<file path="src/rtl/uart_pkg.sv">
// Shared definitions for the parametrised UART blocks.
// Contents:
//   uart_state_t   receiver state encoding (3-bit)
//   CLK_HZ, BAUD   default system clock and line rate
//   PAR_EVEN/ODD   parity-mode encodings
//   calc_clk_div   rounds clk_hz / (baud * oversample) to the nearest integer
package uart_pkg;

  typedef enum logic [2:0] {
    IDLE   = 3'd0,
    START  = 3'd1,
    DATA   = 3'd2,
    PARITY = 3'd3,
    STOP   = 3'd4
  } uart_state_t;

  localparam int unsigned CLK_HZ         = 50_000_000;
  localparam int unsigned BAUD           = 115200;
  localparam int unsigned DEF_OVERSAMPLE = 16;

  localparam logic PAR_EVEN = 1'b0;
  localparam logic PAR_ODD  = 1'b1;

  function automatic int unsigned calc_clk_div(input int unsigned clk_hz,
                                               input int unsigned baud,
                                               input int unsigned oversample);
    int unsigned rate;
    rate = baud * oversample;
    return (clk_hz + rate / 2) / rate;
  endfunction

endpackage

</file>
<file path="src/rtl/uart_baud_tick.sv">
// Oversample tick generator.
// Ports:
//   clk    system clock
//   n_rst  asynchronous active-low reset
//   en     count enable; low holds the divider at 0
//   tick   one-clk pulse when the divider reaches CLK_DIV-1
module uart_baud_tick
  import uart_pkg::*;
#(
  parameter int unsigned CLK_DIV = calc_clk_div(CLK_HZ, BAUD, DEF_OVERSAMPLE)
) (
  input  logic clk,
  input  logic n_rst,
  input  logic en,
  output logic tick
);

  localparam int unsigned CW = (CLK_DIV > 1) ? $clog2(CLK_DIV) : 1;
  localparam logic [CW-1:0] LAST = CW'(CLK_DIV - 1);

  logic [CW-1:0] cnt;

  always_ff @(posedge clk or negedge n_rst) begin
    if (!n_rst) begin
      cnt <= '0;
    end else if (!en || cnt == LAST) begin
      cnt <= '0;
    end else begin
      cnt <= cnt + 1'b1;
    end
  end

  // With CLK_DIV = 1 the counter sits at 0 = LAST, so tick follows en.
  assign tick = en && (cnt == LAST);

endmodule

</file>
<file path="src/rtl/uart_rx_param.sv">
// Parametrised UART receiver: 2-FF input synchroniser, oversampled mid-bit
// sampling, false-start rejection, parity and framing error reporting.
// Ports:
//   clk         system clock
//   n_rst       asynchronous active-low reset
//   rx_en       receiver enable; low aborts any frame and clears the divider
//   rxd         asynchronous serial input, idle high
//   rx_data     last received word (LSB first on the line)
//   rx_valid    one-clk pulse per completed frame
//   parity_err  parity mismatch, qualified by rx_valid
//   frame_err   a stop bit sampled low, qualified by rx_valid
//   busy        receiver not in IDLE
module uart_rx_param
  import uart_pkg::*;
#(
  parameter int unsigned CLK_DIV    = 27,
  parameter int unsigned OVERSAMPLE = 16,
  parameter int unsigned DATA_BITS  = 8,
  parameter bit          PARITY_EN  = 1'b0,
  parameter bit          PARITY_ODD = 1'b0,
  parameter int unsigned STOP_BITS  = 1
) (
  input  logic                 clk,
  input  logic                 n_rst,
  input  logic                 rx_en,
  input  logic                 rxd,
  output logic [DATA_BITS-1:0] rx_data,
  output logic                 rx_valid,
  output logic                 parity_err,
  output logic                 frame_err,
  output logic                 busy
);

  localparam int unsigned SW = $clog2(OVERSAMPLE);
  localparam logic [SW-1:0] S_MID = SW'(OVERSAMPLE / 2 - 1);
  localparam logic [SW-1:0] S_END = SW'(OVERSAMPLE - 1);
  localparam int unsigned BW = $clog2(DATA_BITS + 1);
  localparam logic [BW-1:0] B_DATA_LAST = BW'(DATA_BITS - 1);
  localparam logic [BW-1:0] B_STOP_LAST = BW'(STOP_BITS - 1);
  localparam logic PAR_EXPECT = PARITY_ODD ? PAR_ODD : PAR_EVEN;

  logic rxd_m, rxd_s;
  logic tick;

  uart_state_t          state;
  logic [SW-1:0]        scnt;
  logic [BW-1:0]        bcnt;
  logic [DATA_BITS-1:0] shreg;
  logic                 par_acc;
  logic                 par_flag;
  logic                 frm_flag;

  always_ff @(posedge clk or negedge n_rst) begin
    if (!n_rst) begin
      rxd_m <= 1'b1;
      rxd_s <= 1'b1;
    end else begin
      rxd_m <= rxd;
      rxd_s <= rxd_m;
    end
  end

  uart_baud_tick #(.CLK_DIV(CLK_DIV)) u_baud_tick (
    .clk   (clk),
    .n_rst (n_rst),
    .en    (rx_en),
    .tick  (tick)
  );

  always_ff @(posedge clk or negedge n_rst) begin
    if (!n_rst) begin
      state      <= IDLE;
      scnt       <= '0;
      bcnt       <= '0;
      shreg      <= '0;
      par_acc    <= 1'b0;
      par_flag   <= 1'b0;
      frm_flag   <= 1'b0;
      rx_data    <= '0;
      rx_valid   <= 1'b0;
      parity_err <= 1'b0;
      frame_err  <= 1'b0;
    end else begin
      rx_valid <= 1'b0;
      if (!rx_en) begin
        // Abort: outputs keep the last frame's values, in-flight flags drop.
        state    <= IDLE;
        scnt     <= '0;
        bcnt     <= '0;
        par_acc  <= 1'b0;
        par_flag <= 1'b0;
        frm_flag <= 1'b0;
      end else if (tick) begin
        case (state)
          IDLE: begin
            if (!rxd_s) begin
              state <= START;
              scnt  <= '0;
            end
          end
          START: begin
            if (scnt == S_MID) begin
              scnt <= '0;
              if (rxd_s) begin
                state <= IDLE;
              end else begin
                state    <= DATA;
                bcnt     <= '0;
                par_acc  <= 1'b0;
                par_flag <= 1'b0;
                frm_flag <= 1'b0;
              end
            end else begin
              scnt <= scnt + 1'b1;
            end
          end
          DATA: begin
            if (scnt == S_END) begin
              scnt    <= '0;
              shreg   <= {rxd_s, shreg[DATA_BITS-1:1]};
              par_acc <= par_acc ^ rxd_s;
              if (bcnt == B_DATA_LAST) begin
                bcnt  <= '0;
                state <= PARITY_EN ? PARITY : STOP;
              end else begin
                bcnt <= bcnt + 1'b1;
              end
            end else begin
              scnt <= scnt + 1'b1;
            end
          end
          PARITY: begin
            if (scnt == S_END) begin
              scnt     <= '0;
              par_flag <= (par_acc ^ rxd_s) != PAR_EXPECT;
              state    <= STOP;
            end else begin
              scnt <= scnt + 1'b1;
            end
          end
          STOP: begin
            if (scnt == S_END) begin
              scnt <= '0;
              if (bcnt == B_STOP_LAST) begin
                // Last stop sample folds straight into the published flag.
                bcnt       <= '0;
                state      <= IDLE;
                rx_valid   <= 1'b1;
                rx_data    <= shreg;
                parity_err <= par_flag;
                frame_err  <= frm_flag | ~rxd_s;
                par_flag   <= 1'b0;
                frm_flag   <= 1'b0;
              end else begin
                bcnt     <= bcnt + 1'b1;
                frm_flag <= frm_flag | ~rxd_s;
              end
            end else begin
              scnt <= scnt + 1'b1;
            end
          end
          default: state <= IDLE;
        endcase
      end
    end
  end

  assign busy = (state != IDLE);

endmodule

</file>
<file path="config.mk">
export PLATFORM = asap7
export DESIGN_NAME = uart_rx_param
export DESIGN_NICKNAME = d
export VERILOG_FILES = /design/src/rtl/uart_pkg.sv /design/src/rtl/uart_baud_tick.sv /design/src/rtl/uart_rx_param.sv
export SDC_FILE = /design/constraint.sdc
export NUM_CORES = 1
export LEC_CHECK = 0
export ABC_AREA = 1
export CAP_MARGIN = 10
export CORE_MARGIN = 1
export CORE_UTILIZATION = 50
export CORNER = BC
export CTS_CLUSTER_SIZE = 14
export DETAILED_ROUTE_END_ITERATION = 12
export DONT_BUFFER_PORTS = 1
export PLACE_DENSITY_LB_ADDON = 0.3
export REMOVE_ABC_BUFFERS = 1
export SYNTH_ARGS = -nofsm -noshare
export SYNTH_HDL_FRONTEND = slang
export SYNTH_SLANG_ARGS = --single-unit
</file>
<file path="constraint.sdc">
# times in ps, capacitances in fF
create_clock -name clk -period 520 [get_ports clk]
set_input_delay 104 -clock clk [delete_from_list [all_inputs] [get_ports clk]]
set_output_delay 104 -clock clk [all_outputs]
set_load 1 [all_outputs]
</file>
==> impl.org <==
** Run status
- Result of the run :: finished, final reports clean

** Route
- After detailed routing, the average wire length per cell comes to ~1.5 um.
- In the routed design, unresolved DRC markers number 0.
- Final wirelength :: approximately 560 um
- Number of detailed-route iterations in the first pass :: 3
- Number of nets with antenna violations after routing :: 0
- After the first detailed-routing iteration, the DRC count stood at 71.
- Via density per instance :: approximately 5.8
- The routed layout has 2,221 vias.

** Timing
- Setup total negative slack on the finished layout was measured at 0 ps.
- Upper clock frequency limit :: 3531 MHz
- Setup repair after global routing left no endpoint under its margin.
- Final hold viol count :: 0
- For the final database, setup skew stands at around 4 ps.
- Measured slew at the worst slew-check pin :: 79.30 ps
- Headroom to the max-slew limit came out at 0.7522.
- The worst path needs 283.2 ps of the cycle, external delays included.
- In the finished design, the share of the clock period the worst path needs comes to 0.5446.
- Number of slew-limit violations in the final report :: 0
- Final setup violation count :: 0
- Hold timing on the final database bottoms out at a slack of 31.81 ps.
- The worst path meets setup with approximately 240 ps of slack.

** Placed design
- After detailed placement, the total cell area comes to 40.91 um^2.
- Prior to clock tree synthesis, the placed netlist has a worst setup slack of 282.4 ps.
- Number of cells after detailed placement :: 375
- Buffers on Ports :: 0
- GP Congestion :: 0.5056
- Hpwl dp :: 439.7 um

** Logic synthesis
- Of the total synthesized cell area, the portion taken by XOR and XNOR cells is 0.01679.
- Largest family of logic cells by synthesized area :: simple AND/OR/NAND/NOR gates
- Synthesis instantiated 29 different standard cells from the library.
- Synthesis Warnings :: 1
- Proportion of netlist area held by the largest area contributor :: 0.3969
- Fraction of the mapped netlist area in compound gates :: 0.1672
- After technology mapping, the gate count stands at roughly 280.
- Of the total synthesized cell area, the portion taken by AND, OR, NAND and NOR gates is 0.3355.
- Mean post-synth cell area :: 0.1369 um^2
- Top cells by area in the synthesized netlist :: DFFASRHQNx1_ASAP7_75t_R 40%, NOR2x1_ASAP7_75t_R 8.2%, NAND2x1_ASAP7_75t_R 7.8%, OAI21x1_ASAP7_75t_R 7.3%, INVx1_ASAP7_75t_R 5.0%
- Dominant cell type by area after synthesis :: DFFASRHQNx1_ASAP7_75t_R
- Post-synthesis adder-cell area fraction :: 0
- Number of synthesized register bits :: 40
- Syn Std Cell Area :: 38.20 um^2
- Of the synthesized area, sequential elements account for 0.3969.

** Min path
- The worst hold path begins at rxd_m$_DFF_PN1_.
- Counting instances, the worst hold path has a depth of 1.
- The min-delay analysis places its worst path in the category flop to flop.
- Hold-critical path endpoint :: rxd_s$_DFF_PN1_

** Die
- Starting Density :: 0.5085
- Chip width :: between 10 and 15 um
- 16 I/O pins were placed.
- Standard-cell row count :: 32
- Floorplan Core Area :: around 75 um^2
- The die is around 11 um tall.
- Total die area :: roughly 120 um^2

** CTS
- CTS tree :: done
- In this run, post-CTS repair resized a total of 0 instances.
- Post-CTS Setup Bufs :: 0
- Number of H-tree levels :: 2
- Clock tree synthesis selected as its root buffer the cell BUFx2_ASAP7_75t_R.
- For the worst-skew pair, the clock arrives at the later sink with an insertion delay of 41 ps.
- Buffer depth of the longest clock path :: 2
- Clock-pin slew of the registers on the worst-case setup and hold paths :: 30 ps
- Buffers inserted during clock tree synthesis total 5.
- Buffers inserted to repair hold after CTS numbered 0.
- CTS saw 40 sinks.

** Final layout
- For this run, the post-layout net count is 322.
- Most used cells in the layout excluding fill and tap cells :: 44 x INVx1_ASAP7_75t_R, 40 x DFFASRHQNx1_ASAP7_75t_R, 40 x TIEHIx1_ASAP7_75t_R
- Area growth syn-to-layout :: 8.968%
- The finished layout holds 383 standard cells, fillers aside.
- Summing all non-filler instances in the final layout gives an area of 41.63 um^2.
- In the final layout, the share of cells above drive strength 1 is 0.1630.
- Leading cell type in the layout, fill and taps excluded :: INVx1_ASAP7_75t_R
- The number of antenna diodes in the final layout is 0.
- Layout Utilization :: 0.5542

** Flow run
- Across the run, the number of max-cap violations was 0.

** Global routing
- Global routing finished with a remaining overflow of 0.
- Total Routing Usage GR :: 0.06558
- Number of global-route vias before repair :: 2,093
- Global-route wire length before repair :: 961 um
- Entering global routing, the biggest net connects 41 pins.

** Pwr
- Combinational Power Share :: 0.452
- Of the total power, the clock network draws 0.207.
- Leakage power summed over all cells :: 20.41 nW
- Power spread over the standard cell area amounts to 7710 mW/mm^2.
- Power, Total :: 320.9 uW
- Switching part of the total :: 0.5050
- IR analysis of the VDD net gives a maximum drop of 1.919 mV.
- Register share of total power :: 0.341
- In this run the power spent charging and discharging nets is 162.1 uW.
- The internal power of the cells totals roughly 160 uW.

** Worst setup path
- In this run the critical register-to-register path is captured at rx_data[7]$_DFFE_PN0P_.
- The worst setup path is captured at an output port.
- Along the worst path, the maximum fanout reaches 6.
- Worst reg-to-reg path cell count :: 6
- Data on the critical path is required at its endpoint by slightly above 400 ps.
- The worst setup path is launched from a flop.
- Critical Setup Path Class :: flop to output port
- RR Startpoint :: state[0]$_DFFE_PN0P_
- Flop2flop setup slack :: about 290 ps
- STA puts the critical path data arrival time at about 180 ps.
## synthesized netlist by cell type (all sizes together)
cell type and n:
AO21 18, NOR2 46, AOI21 10, OA21 4
OAI21 24, INV 49, NOR3 2, XOR2 4
OR4 1, AND2 9, DFFASRHQN 40, NAND2 43
AND3 5, OAI22 1, TIEHI 1, OR2 1
AOI22 2, NAND3 12, BUF 7
## layout make-up
class | count | area [um^2]
clock buffer | 6 | 0.5395
clock inverter | 2 | 0.1750
fill | 421 | 33.49
inverter | 49 | 2.289
multi-input combinational | 182 | 19.84
sequential | 40 | 15.16
tap | 64 | 1.866
tie | 40 | 1.750
## how the worst max path moves through the flow
stage	start	end	slack, ps	depth (start not counted)
final	state[2]$_DFFE_PN0P_	busy	237	3
after floorplan	state[2]$_DFFE_PN0P_	busy	293	3
after CTS	state[2]$_DFFE_PN0P_	busy	236	3
after global placement	rx_en	rx_data[0]$_DFFE_PN0P_	286	6
after detailed placement	rx_en	par_acc$_DFFE_PN0P_	282	7
after global routing	state[2]$_DFFE_PN0P_	busy	229	3
## critical path, stage by stage, from the launching register on
cell and delay, ps:
DFFASRHQNx1_ASAP7_75t_R 74, NAND2x2_ASAP7_75t_R 35, NOR2x2_ASAP7_75t_R 17, INVx1_ASAP7_75t_R 10
## state kept, by name, summed over array words and instances (netlist names), 3 cells and up
signal,count
rx_data,8
shreg,8
state,3
bcnt,4
scnt,4
u_baud_tick.cnt,5
## power groups by stage
stage,Combinational (mW),Sequential (mW),Clock [mW]
finish,0.145,0.109,0.0665
global placement,0.145,0.112,0
floorplan,0.135,0.110,0
detailed placement,0.146,0.112,0
CTS,0.146,0.110,0.0679
global route,0.152,0.110,0.0706
## per-layer routing
| layer | vias up | global-route usage | wire (um) | part of all wire |
|---|---|---|---|---|
| M4 | 17 | 0.01973 | 29 | 0.052 |
| M1 | 898 | - | - | - |
| M7 | - | 0 | 0 | 0 |
| M5 | 0 | 0.01565 | 16 | 0.028 |
| M3 | 67 | 0.1379 | 290 | 0.52 |
| M6 | 0 | 0 | 0 | 0 |
| M2 | 1239 | 0.1463 | 227 | 0.40 |
## logic make-up after synthesis
kind of cell              Yosys count
AOI/OAI and AO/OA                  59
buffers and inverters              56
and+or+nand+nor                   119
other                               1
DFF                                40
xor gates and xnor gates            4
Power figures use the tool's default switching activity.
